--- config.mk ---
export PLATFORM = ihp-sg13g2
export DESIGN_NAME = game_flow_sequencer
export DESIGN_NICKNAME = d
export VERILOG_FILES = /design/src/rtl/game_flow_sequencer.sv
export SDC_FILE = /design/constraint.sdc
export NUM_CORES = 1
export LEC_CHECK = 0
export BUFFER_PORTS_ARGS = -buffer_cell sg13g2_buf_1
export CAP_MARGIN = 20
export CORE_ASPECT_RATIO = 0.8
export CORE_MARGIN = 18
export CORE_UTILIZATION = 40
export CTS_BUF_LIST = sg13g2_buf_8
export DETAILED_ROUTE_END_ITERATION = 16
export MAX_ROUTING_LAYER = Metal4
export SLEW_MARGIN = 0
export SYNTH_ARGS = -nofsm -noshare
export SYNTH_HDL_FRONTEND = slang
export SYNTH_SLANG_ARGS = --single-unit
--- constraint.sdc ---
create_clock -name clk -period 2.95 [get_ports clk]
set_input_delay 0.295 -clock clk [delete_from_list [all_inputs] [get_ports clk]]
set_output_delay 0.295 -clock clk [all_outputs]
set_load 0.005 [all_outputs]
--- src/rtl/game_flow_sequencer.sv ---
// Game flow sequencer: sequences IDLE / PLAY / HIT / OVER for the dragon game.
// Inputs are sampled only on frame_end. All outputs come from registers and
// change one clock after the sampling edge.
// Optional feature: define GAME_FLOW_SCORE_EN to build the 8-bit score
// register. Without it, score is tied to 0.
module game_flow_sequencer #(
  parameter int START_LIVES      = 3,
  parameter int HIT_PAUSE_FRAMES = 30,
  parameter int INVULN_FRAMES    = 60
) (
  input  logic       clk,
  input  logic       rst_n,
  input  logic       frame_end,
  input  logic       start,
  input  logic       player_dragon_hit,
  input  logic       sword_dragon_hit,
  input  logic       sheep_dragon_hit,
  output logic [1:0] state,
  output logic [1:0] lives,
  output logic       play_enable,
  output logic       flash,
  output logic [1:0] length_update,
  output logic       snare_trigger,
  output logic [7:0] score,
  output logic       game_over
);

  typedef enum logic [1:0] {
    S_IDLE = 2'b00,
    S_PLAY = 2'b01,
    S_HIT  = 2'b10,
    S_OVER = 2'b11
  } state_t;

  localparam logic [1:0] LIVES_INIT  = 2'(START_LIVES);
  localparam logic [7:0] PAUSE_LOAD  = 8'(HIT_PAUSE_FRAMES - 1);
  localparam logic [7:0] INVULN_LOAD = 8'(INVULN_FRAMES);

  state_t     state_reg, state_next;
  logic [1:0] lives_reg, lives_next;
  logic [7:0] pause_reg, pause_next;
  logic [7:0] invuln_reg, invuln_next;
  logic       start_prev_reg, start_prev_next;
  logic [1:0] length_reg, length_next;
  logic       snare_reg, snare_next;

  // A press counts only on a rising level seen across two frame samples.
  logic start_event;
  // A player hit is taken only when the invulnerability window has run out.
  logic hit_taken;

  assign start_event = start & ~start_prev_reg;
  assign hit_taken   = player_dragon_hit & (invuln_reg == 8'd0);

  // State and counter registers; reset wins over any coincident frame_end.
  always_ff @(posedge clk) begin
    if (!rst_n) begin
      state_reg      <= S_IDLE;
      lives_reg      <= LIVES_INIT;
      pause_reg      <= 8'd0;
      invuln_reg     <= 8'd0;
      start_prev_reg <= 1'b1;
      length_reg     <= 2'b00;
      snare_reg      <= 1'b0;
    end else begin
      state_reg      <= state_next;
      lives_reg      <= lives_next;
      pause_reg      <= pause_next;
      invuln_reg     <= invuln_next;
      start_prev_reg <= start_prev_next;
      length_reg     <= length_next;
      snare_reg      <= snare_next;
    end
  end

  // Next-state and per-frame actions; pulses default low so they last one clock.
  always_comb begin
    state_next      = state_reg;
    lives_next      = lives_reg;
    pause_next      = pause_reg;
    invuln_next     = invuln_reg;
    start_prev_next = start_prev_reg;
    length_next     = 2'b00;
    snare_next      = 1'b0;
    if (frame_end) begin
      start_prev_next = start;
      case (state_reg)
        S_IDLE: begin
          lives_next = LIVES_INIT;
          if (start_event) begin
            state_next  = S_PLAY;
            invuln_next = 8'd0;
          end
        end
        S_PLAY: begin
          if (hit_taken) begin
            // Leaving PLAY this frame, so sword/sheep actions are dropped.
            if (lives_reg > 2'd1) begin
              lives_next = lives_reg - 2'd1;
              pause_next = PAUSE_LOAD;
              state_next = S_HIT;
            end else begin
              lives_next = 2'd0;
              state_next = S_OVER;
            end
          end else begin
            if (invuln_reg != 8'd0) begin
              invuln_next = invuln_reg - 8'd1;
            end
            if (sword_dragon_hit) begin
              snare_next = 1'b1;
            end
            // Grow and shrink in the same frame cancel out.
            case ({sword_dragon_hit, sheep_dragon_hit})
              2'b10:   length_next = 2'b10;
              2'b01:   length_next = 2'b01;
              default: length_next = 2'b00;
            endcase
          end
        end
        S_HIT: begin
          if (pause_reg == 8'd0) begin
            state_next  = S_PLAY;
            invuln_next = INVULN_LOAD;
          end else begin
            pause_next = pause_reg - 8'd1;
          end
        end
        S_OVER: begin
          lives_next = 2'd0;
          if (start_event) begin
            state_next = S_IDLE;
            lives_next = LIVES_INIT;
          end
        end
        default: state_next = S_IDLE;
      endcase
    end
  end

`ifdef GAME_FLOW_SCORE_EN
  logic [7:0] score_reg;
  logic       score_clear;
  logic       score_inc;

  assign score_clear = frame_end & (state_reg == S_IDLE) & start_event;
  assign score_inc   = frame_end & (state_reg == S_PLAY) & ~hit_taken & sword_dragon_hit;

  // Score counts sword hits, saturating at 255, cleared when a game starts.
  always_ff @(posedge clk) begin
    if (!rst_n) begin
      score_reg <= 8'd0;
    end else if (score_clear) begin
      score_reg <= 8'd0;
    end else if (score_inc && (score_reg != 8'hFF)) begin
      score_reg <= score_reg + 8'd1;
    end
  end

  assign score = score_reg;
`else
  assign score = 8'd0;
`endif

  assign state         = state_reg;
  assign lives         = lives_reg;
  assign play_enable   = (state_reg == S_PLAY);
  assign game_over     = (state_reg == S_OVER);
  assign flash         = ((state_reg == S_PLAY) && (invuln_reg != 8'd0)) ? invuln_reg[2] : 1'b0;
  assign length_update = length_reg;
  assign snare_trigger = snare_reg;

endmodule

# After elaboration in Yosys (flattened, before gate mapping)
# Cells that the tools add are included.
# totals
reg_bits,24
input_bits,7
word_cells,65
out_inout_bits,18
# op_classes
addsub,3
eq_ne,13
reduce_logical,13
magnitude_cmp,1
bitwise,6
n_mux,22
# op_table
op,n
8-bit two-way mux,7
8-bit case mux with 3 select lines,1
8-bit zero test,2
8-bit case mux with 2 select lines,1
8-bit by 1-bit subtractor with 8-bit output (second input constant),2
2-bit two-way mux,7
5-bit AND reduction,2
2-bit by 1-bit != test with 1-bit output (second input constant),4
2-bit != test (second input constant),4
2-bit case mux with 4 select lines,1
8-bit nonzero test,1
2-bit == test (second input constant),3
2-bit case mux with 3 select lines,1
6-bit AND reduction,1
3-bit nonzero test,2
2-bit by 1-bit == test with 1-bit output (second input constant),2
1-bit NOT,4
2-bit case mux with 2 select lines,1
4-bit OR reduction,1
1-bit two-way mux,3
3-bit AND reduction,1
1-bit AND,2
2-bit by 1-bit > comparator with 1-bit output (second input constant),1
2-bit zero test,1
3 further kinds,3

# Logic depth before layout (Yosys ltp)
# Gate-level depths: netlist of the first run.
# depth
depth_word,4
mapped_depth,7
mapped_depth_nobuf,6

# Worst setup path before layout of the first run
# OpenSTA, ideal clock, no wires.
# synth_timing
path_type,flip-flop to flip-flop
from,register invuln_reg[4]
to,register pause_reg[4]
path_slack_ns,1.869
setup_ns,0.135
synth_period_minus_slack_ns,1.081
arrival_time_ns,0.947
t_required_ns,2.815
path_buffers,1
stages_incl_launch_ff,7
path_cell_list,dfrbpq_1 -> nor4_2 -> nand3_1 -> a221oi_1 -> buf_2 -> nor2_2 -> nor4_2
# synth_via
elab_chain_cells,4
# synth_rtl
item,line_no,text
from (decl),42,"logic [7:0] invuln_reg, invuln_next;"
from (signal assigned),69,invuln_reg <= invuln_next;
8-bit zero test,53,assign hit_taken = player_dragon_hit & (invuln_reg == 8'd0);
1-bit AND,53,
2-bit by 1-bit != test with 1-bit output (no line),--,
5-bit AND reduction (no line),--,
to (signal assigned),68,pause_reg <= pause_next;
to (decl),41,"logic [7:0] pause_reg, pause_next;"
# No other way between the ends.
# A chain may end at the register's enable or synchronous reset.

# Final worst setup path of the first run
# layout_timing
from,"register state_reg[0], in the netlist state[0]"
to,register pause_reg[6]
# layout_via
elab_chain_cells,3
word_cells_on_any_way,8
cone_classes,5 x eq/ne; 1 x mux; 2 x reduce/logical
# layout_rtl
item,line_no,text
from (decl),39,"state_t state_reg, state_next;"
from (signal assigned),66,state_reg <= state_next;
2-bit == test / 2-bit by 1-bit == test with 1-bit output (equally long branches),87,case (state_reg)
"2-bit != test (no line), or another cell as far along",--,
5-bit AND reduction (no line),--,
# Parallel ways exist; a longest one is shown, timed or not.

==> results.sh, run 1 <==
export IMPL_num_io_pins=25
export IMPL_ys_seq_elements=24
export IMPL_drive_gt1_share_pct=5.08
export IMPL_critical_path_class="reg2reg"
export IMPL_clkSinkCount=24
export IMPL_fin_setup_tns_ns=0
export IMPL_p_sw_mw=0.113
export IMPL_syn_avg_cell_area_sq_um=14.2
export IMPL_yosys_area_top_type="dfrbpq_1"
export IMPL_vias=1344
export IMPL_port_buffers=16
export IMPL_initial_utilization_pct=41.7
export IMPL_synth_distinct_cells=28
export IMPL_drtIter0Drc=40
export IMPL_final_area_sq_um=3140
export IMPL_hold_path_end="length_update[1]$_SDFF_PP0_"
export IMPL_wire_per_inst_um=20.5
export IMPL_final_common_cell="a21oi_1"
export IMPL_drt_wl_total_um=4830
export IMPL_dp_hpwl_um=3790
export IMPL_maxCapViolCount=0
export IMPL_crit_path_max_fanout=8
export IMPL_seq_power_share_pct=64.0
export IMPL_period_needed_ns=1.56
export IMPL_cts_path_max_buffers=2
export IMPL_via_per_inst=5.69
export IMPL_detail_route_antenna_nets=0
export IMPL_postPlaceCellArea_sq_um=3020
export IMPL_period_share_pct=52.8
export IMPL_synth_area_leaders="dfrbpq_1 (43%), a21oi_1 (8.9%), o21ai_1 (4.9%)"
export IMPL_die_area_sq_um=14200
export IMPL_outcome="finished clean"
export IMPL_stdcell_count=236
export IMPL_sw_frac_of_total_pct=16.2
export IMPL_cts_setup_buffers=0
export IMPL_ys_seq_area_share_pct=42.6
export IMPL_rsz0062_at_grt="no"
export IMPL_cp_end_kind="register"
export IMPL_p_leak_nw=223
export IMPL_dp_cells=231
export IMPL_die_w_um=129
export IMPL_regToRegStartpoint="state[0]$_SDFFE_PN0P_"
export IMPL_numCtsBuffers=5
export IMPL_cts_repair_resized=0
export IMPL_syn_area_sq_um=2760
export IMPL_slew_violations=0
export IMPL_antenna_found_initial=0
export IMPL_comb_power_share_pct=6.9
export IMPL_tightest_slew_ns=0.530
export IMPL_firstDrtPassIters=4
export IMPL_skew_ns=0.00257
export IMPL_core_sq_um=6620
export IMPL_rrSetupSlack_ns=1.39
export IMPL_worst_setup_hold_path_clk_slew_ns=0.03
export IMPL_htreeDepth=2
export IMPL_num_antenna_cells=0
export IMPL_fill_cells=423
export IMPL_hold_buffers=0
export IMPL_holdCritStartpoint="sheep_dragon_hit"
export IMPL_worstSetupStartpointType="register"
export IMPL_setup_viol=0
export IMPL_drv_fanout=0
export IMPL_synth_top_area_share_pct=42.6
export IMPL_drc=0
export IMPL_die_h_um=110
export IMPL_arrival_ns=1.58
export IMPL_gp_congestion=0.577
export IMPL_seq_area_sq_um=1180
export IMPL_powerDensity_nw_per_um2=222
export IMPL_overflow=0
export IMPL_multiInputGateArea_sq_um=1380
export IMPL_setup_slack_ns=1.39
export IMPL_reg2reg_to="pause_reg[6]$_SDFFE_PN0P_"
export IMPL_slew_headroom_pct=78.9
export IMPL_r2r_cells=6
export IMPL_hold_viol_final=0
export IMPL_final_cell_mix="a21oi_1 (27), dfrbpq_1 (24), tiehi (24)"
export IMPL_clock_power_share_pct=29.1
export IMPL_required_ns=2.97
export IMPL_cts_tree="built"
export IMPL_intPower_mw=0.584
export IMPL_grt_pass1_vias=1390
export IMPL_std_cell_rows=19
export IMPL_ir_worst_vdd_mv=2.86
export IMPL_synthFlopType="dfrbpq_1"
export IMPL_worstHoldPathType="in2reg"
export IMPL_area_delta_synth_final_pct=13.7
export IMPL_max_freq_ghz=0.642
export IMPL_grt_pass1_wl_um=7810
export IMPL_synth_cells=194
export IMPL_nets=245
export IMPL_grt_total_usage_pct=6.68
export IMPL_clk_latency_ns=0.14
export IMPL_whs_path_depth=2
export IMPL_root_buffer="buf_8"
export IMPL_yosysWarnings=1
export IMPL_tap_cells=0
export IMPL_grt_max_degree=9
export IMPL_dp_slack_ns=1.36
[cells by family after synthesis]
family	synth area share, %
other	0.526
muxes	0.657
DFF	42.6
and+or+nand+nor	29.6
AOI/OAI and AO/OA	19.8
buffers and inverters	6.84
[synthesized netlist by cell type (4+ instances only)]
library cell,instances
buf_2,4
nand3b_1,4
nand2b_1,9
dfrbpq_1,24
buf_1,12
nand3_1,6
inv_1,12
nor3_1,8
and2_1,8
a21oi_1,27
nand2_1,17
nor2_1,12
a21o_1,7
o21ai_1,15
nor4_2,5
[metrics by stage]
step	util (%)	total power [mW]	hold slack [ns]
after global routing	47.4	0.721	0.285
final	47.4	0.697	0.276
after CTS	47.4	0.700	0.270
after detailed placement	45.6	0.496	0.277
after floorplan	-	0.487	0.259
after global placement	45.6	0.497	0.270
[layer usage]
metal	GRT usage, %	routed length, um	vias to the layer above
Metal5	-	0	-
Metal2	10.7	2440	597
Metal1	-	-	736
Metal4	0	31	0
Metal3	8.77	2360	11
[how the worst max path moves through the flow]
stage / start / to / slack [ns] / cells after the start
final: state[0]$_SDFFE_PN0P_ / pause_reg[6]$_SDFFE_PN0P_ / 1.39 / 6
after detailed placement: state[0]$_SDFFE_PN0P_ / pause_reg[6]$_SDFFE_PN0P_ / 1.36 / 6
after CTS: state[0]$_SDFFE_PN0P_ / pause_reg[6]$_SDFFE_PN0P_ / 1.35 / 6
after global routing: state[0]$_SDFFE_PN0P_ / pause_reg[6]$_SDFFE_PN0P_ / 1.24 / 6
after floorplan: invuln_reg[4]$_SDFFE_PN0P_ / pause_reg[4]$_SDFFE_PN0P_ / 1.87 / 6
after global placement: state[1]$_SDFFE_PN0P_ / pause_reg[6]$_SDFFE_PN0P_ / 1.40 / 6
[worst max-delay path, stage by stage, from the launching register on]
cell and delay (ns):
dfrbpq_1 0.22, buf_1 0.16, nand2b_1 0.20, a21o_1 0.15
a221oi_1 0.43, and3_1 0.23, nor3_1 0.04
[cell type report]
type | instances | share of cell area, %
sequential | 24 | 37.5
clock buffer | 5 | 3.76
timing repair buffer | 23 | 5.32
tie | 32 | 7.40
inverter | 12 | 2.08
multi-input combinational | 140 | 44.0
[power groups by stage]
stage / Combinational [mW] / Sequential [mW] / Clock [mW]
floorplan: 0.0386 / 0.448 / 0
global placement: 0.0474 / 0.449 / 0
detailed placement: 0.0471 / 0.449 / 0
CTS: 0.0473 / 0.445 / 0.208
global route: 0.0548 / 0.446 / 0.221
finish: 0.0481 / 0.446 / 0.203
(Power assumes the default switching activity.)
==> run 2, diff against run 1 <==
Clock period 2.95 ns to 1.56 ns, I/O delays scaled along.
==> results.sh, run 2 (synthesis results as in run 1) <==
export IMPL_outcome="finished clean"
export IMPL_critPathLaunch="state[1]$_SDFFE_PN0P_"
export IMPL_area_delta_synth_final_pct=14.8
export IMPL_required_ns=1.57
export IMPL_slew_headroom_pct=89.6
export IMPL_ir_worst_vdd_mv=4.00
export IMPL_crit_path_max_fanout=8
export IMPL_p_total_mw=1.32
export IMPL_grt_pass1_wl_um=8510
export IMPL_rrSetupSlack_ns=0.22
export IMPL_maxCapViolCount=0
export IMPL_antenna_found_initial=0
export IMPL_wire_per_inst_um=20.6
export IMPL_final_area_sq_um=3170
export IMPL_hold_slack_ns=0.142
export IMPL_cts_path_max_buffers=2
export IMPL_nets=249
export IMPL_worst_setup_hold_path_clk_slew_ns=0.03
export IMPL_cts_repair_resized=0
export IMPL_initial_utilization_pct=41.7
export IMPL_regToRegStartpoint="state[1]$_SDFFE_PN0P_"
export IMPL_setup_viol=0
export IMPL_hold_viol_final=0
export IMPL_stdcell_count=240
export IMPL_clkSinkCount=24
export IMPL_dp_hpwl_um=3910
export IMPL_period_share_pct=86.2
export IMPL_die_h_um=110
export IMPL_drc=0
export IMPL_die_w_um=129
export IMPL_tap_cells=0
export IMPL_p_leak_nw=225
export IMPL_slew_violations=0
export IMPL_rsz0062_at_grt="no"
export IMPL_core_sq_um=6620
export IMPL_arrival_ns=1.36
export IMPL_worstSetupStartpointType="register"
export IMPL_fin_setup_tns_ns=0
export IMPL_dp_slack_ns=0.249
export IMPL_htreeDepth=2
export IMPL_grt_total_usage_pct=7.24
export IMPL_cts_tree="built"
export IMPL_clock_power_share_pct=28.9
export IMPL_overflow=0
export IMPL_skew_ns=0.00181
export IMPL_num_io_pins=25
export IMPL_firstDrtPassIters=4
export IMPL_num_antenna_cells=0
export IMPL_numCtsBuffers=5
export IMPL_sw_frac_of_total_pct=16.0
export IMPL_intPower_mw=1.10
export IMPL_final_cell_mix="a21oi_1 (27), buf_1 (27), dfrbpq_1 (24), tiehi (24), nand2_1 (17)"
export IMPL_holdCritStartpoint="sheep_dragon_hit"
export IMPL_drv_fanout=0
export IMPL_via_per_inst=5.73
export IMPL_whs_path_depth=2
export IMPL_cts_setup_buffers=0
export IMPL_p_sw_mw=0.211
export IMPL_die_area_sq_um=14200
export IMPL_vias=1374
export IMPL_gp_congestion=0.575
export IMPL_cp_end_kind="register"
export IMPL_tightest_slew_ns=0.260
export IMPL_drtIter0Drc=47
export IMPL_r2r_cells=7
export IMPL_port_buffers=16
export IMPL_clk_latency_ns=0.14
export IMPL_drt_wl_total_um=4950
export IMPL_root_buffer="buf_8"
export IMPL_std_cell_rows=19
export IMPL_grt_max_degree=9
export IMPL_hold_buffers=0
export IMPL_grt_pass1_vias=1490
export IMPL_period_needed_ns=1.34
export IMPL_worstHoldPathType="in2reg"
export IMPL_setup_slack_ns=0.215
export IMPL_detail_route_antenna_nets=0
export IMPL_comb_power_share_pct=7.1
export IMPL_dp_cells=235
export IMPL_final_core_util_pct=47.9
export IMPL_powerDensity_nw_per_um2=415
export IMPL_seq_power_share_pct=64.0
export IMPL_postPlaceCellArea_sq_um=3050
export IMPL_drive_gt1_share_pct=5.00
export IMPL_max_freq_ghz=0.744
export IMPL_critical_path_class="reg2reg"
[run 2: changes by cell type in the layout (fill, tap and decap cells not counted), sizes merged]
cell / previous run / this run
buf: 28 / 32
[run 2: cell type report]
cell class	instances	area [sq um]
multi-input combinational	140	1380
inverter	12	65.3
tie	32	232
timing repair buffer	27	196
fill	418	3450
sequential	24	1180
clock buffer	5	118
[run 2: power groups by stage]
| stage | clock, mW | combinational, mW | sequential, mW |
|---|---|---|---|
| 2_1_floorplan | 0 | 0.0729 | 0.847 |
| 3_3_place_gp | 0 | 0.0910 | 0.849 |
| 3_5_place_dp | 0 | 0.0907 | 0.850 |
| 4_1_cts | 0.391 | 0.0911 | 0.842 |
| 5_1_grt | 0.414 | 0.107 | 0.843 |
| 6_report | 0.380 | 0.0931 | 0.843 |
[run 2: path summary, 6_finish.rpt]
path                                 end
max            pause_reg[2]$_SDFFE_PN0P_
min          length_update[1]$_SDFF_PP0_
max reg2reg    pause_reg[2]$_SDFFE_PN0P_
min reg2reg    pause_reg[7]$_SDFFE_PN0P_
[run 2: critical path, stage by stage (launching register included)]
cell	delay, ns
dfrbpq_1	0.22
nand2b_1	0.17
inv_1	0.17
nand2_1	0.09
a221oi_1	0.14
buf_1	0.20
nand3b_1	0.14
a21oi_1	0.08
[run 2: layer usage]
| layer | routed length [um] | global-route usage, % | vias up | part of all wire [%] |
|---|---|---|---|---|
| Metal5 | 0 | - | - | 0 |
| Metal4 | 130 | 0 | 0 | 2.6 |
| Metal3 | 2390 | 9.13 | 27 | 48 |
| Metal2 | 2440 | 12.1 | 601 | 49 |
| Metal1 | - | - | 746 | - |
==> run 3, diff against run 2 <==
Settings changed: MAX_ROUTING_LAYER Metal4 to not set.
==> results.sh, run 3 (synthesis results as in run 1) <==
export IMPL_outcome="finished clean"
export IMPL_cts_path_max_buffers=2
export IMPL_clkSinkCount=24
export IMPL_tap_cells=0
export IMPL_max_freq_ghz=0.743
export IMPL_dp_hpwl_um=3910
export IMPL_tightest_slew_ns=0.260
export IMPL_final_area_sq_um=3170
export IMPL_globalRoutemetal4Util_pct=0
export IMPL_fin_setup_tns_ns=0
export IMPL_drtIter0Drc=59
export IMPL_clock_power_share_pct=28.9
export IMPL_slew_violations=0
export IMPL_numCtsBuffers=5
export IMPL_arrival_ns=1.36
export IMPL_worstSetupStartpointType="register"
export IMPL_worstHoldPathType="in2reg"
export IMPL_p_sw_mw=0.210
export IMPL_cp_end_kind="register"
export IMPL_fill_cells=418
export IMPL_nets=249
export IMPL_hold_buffers=0
export IMPL_wire_per_inst_um=20.7
export IMPL_holdCritStartpoint="sheep_dragon_hit"
export IMPL_sw_frac_of_total_pct=16.0
export IMPL_num_antenna_cells=0
export IMPL_vias=1386
export IMPL_antenna_found_initial=0
export IMPL_intPower_mw=1.10
export IMPL_busiest_layer="Metal2"
export IMPL_die_area_sq_um=14200
export IMPL_whs_path_depth=2
export IMPL_final_cell_mix="a21oi_1 (27), buf_1 (27), dfrbpq_1 (24), tiehi (24), nand2_1 (17)"
export IMPL_overflow=0
export IMPL_hold_viol_final=0
export IMPL_grt_util_metal3_pct=9.13
export IMPL_setup_viol=0
export IMPL_seq_power_share_pct=64.1
export IMPL_cp_slowest_cell="dfrbpq_1"
export IMPL_initial_utilization_pct=41.7
export IMPL_regToRegStartpoint="invuln_reg[2]$_SDFFE_PN0P_"
export IMPL_critPathLaunch="invuln_reg[2]$_SDFFE_PN0P_"
export IMPL_core_sq_um=6620
export IMPL_period_needed_ns=1.35
export IMPL_cp_cell_sequence="nor4_2 > nand3_1 > a221oi_1 > buf_1 > nand3b_1 > a21oi_1"
export IMPL_slew_headroom_pct=89.6
export IMPL_grt_total_usage_pct=5.24
export IMPL_maxCapViolCount=0
export IMPL_skew_ns=0.00199
export IMPL_comb_power_share_pct=7.1
export IMPL_crit_path_max_fanout=8
export IMPL_critical_path_class="reg2reg"
export IMPL_metal2_usage_pct=12.1
export IMPL_powerDensity_nw_per_um2=415
export IMPL_num_io_pins=25
export IMPL_htreeDepth=2
export IMPL_rsz0062_at_grt="no"
export IMPL_hold_slack_ns=0.143
export IMPL_area_delta_synth_final_pct=14.8
export IMPL_ir_worst_vdd_mv=4.00
export IMPL_period_share_pct=86.2
export IMPL_grt_max_degree=9
export IMPL_r2r_cells=6
export IMPL_cts_setup_buffers=0
export IMPL_via_per_inst=5.78
export IMPL_gp_congestion=0.465
export IMPL_cts_repair_resized=0
export IMPL_slowest_delay_ns=0.22
export IMPL_root_buffer="buf_8"
export IMPL_die_w_um=129
export IMPL_drv_fanout=0
export IMPL_die_h_um=110
export IMPL_postPlaceCellArea_sq_um=3050
export IMPL_grt_pass1_wl_um=8500
export IMPL_drive_gt1_share_pct=5.00
export IMPL_drt_wl_total_um=4960
export IMPL_port_buffers=16
export IMPL_detail_route_antenna_nets=0
export IMPL_required_ns=1.57
export IMPL_p_leak_nw=225
export IMPL_worst_setup_hold_path_clk_slew_ns=0.03
export IMPL_grt_pass1_vias=1482
export IMPL_firstDrtPassIters=4
export IMPL_clk_latency_ns=0.14
export IMPL_drc=0
export IMPL_cts_tree="built"
export IMPL_std_cell_rows=19
==> run 3: cell type report <==
cell class	count	area, sq um	area share, %
clock buffers	5	118	3.72
inverters	12	65.3	2.06
multi-input cells	140	1380	43.6
flip-flops and latches	24	1180	37.1
tie cells	32	232	7.33
repair buffers	27	196	6.19
==> run 3: metrics by stage <==
stage,utilization (%),worst slack [ns],cells,total power [mW]
after floorplan,-,0.479,224,0.920
after global placement,46.1,0.269,235,0.940
after detailed placement,46.1,0.249,235,0.940
after CTS,47.9,0.232,240,1.32
after global routing,47.9,0.0673,240,1.36
final,47.9,0.215,240,1.32
==> run 3: critical path: cells and delay by family (launching register included) <==
| family | cells | cell delay, ns |
|---|---|---|
| simple gates | 3 | 0.53 |
| compound gates | 2 | 0.26 |
| flops | 1 | 0.22 |
| buf+inv | 1 | 0.20 |
==> run 3: worst paths after layout <==
kind	end	slack, ns
worst min register to register	pause_reg[7]$_SDFFE_PN0P_	0.28
worst max register to register	pause_reg[2]$_SDFFE_PN0P_	0.21
worst max-delay path	pause_reg[2]$_SDFFE_PN0P_	0.21
worst min-delay path	length_update[1]$_SDFF_PP0_	0.14
==> run 3: metal layers <==
layer | part of all wire, % | wire (um)
Metal5 | 0 | 0
Metal4 | 2.9 | 142
Metal3 | 48 | 2390
Metal2 | 49 | 2430
==> run 3: power by group through the flow <==
stage	sequential, mW	clock [mW]	combinational [mW]
2_1_floorplan	0.847	0	0.0729
3_3_place_gp	0.849	0	0.0910
3_5_place_dp	0.850	0	0.0907
4_1_cts	0.842	0.391	0.0911
5_1_grt	0.843	0.414	0.107
6_report	0.843	0.380	0.0933
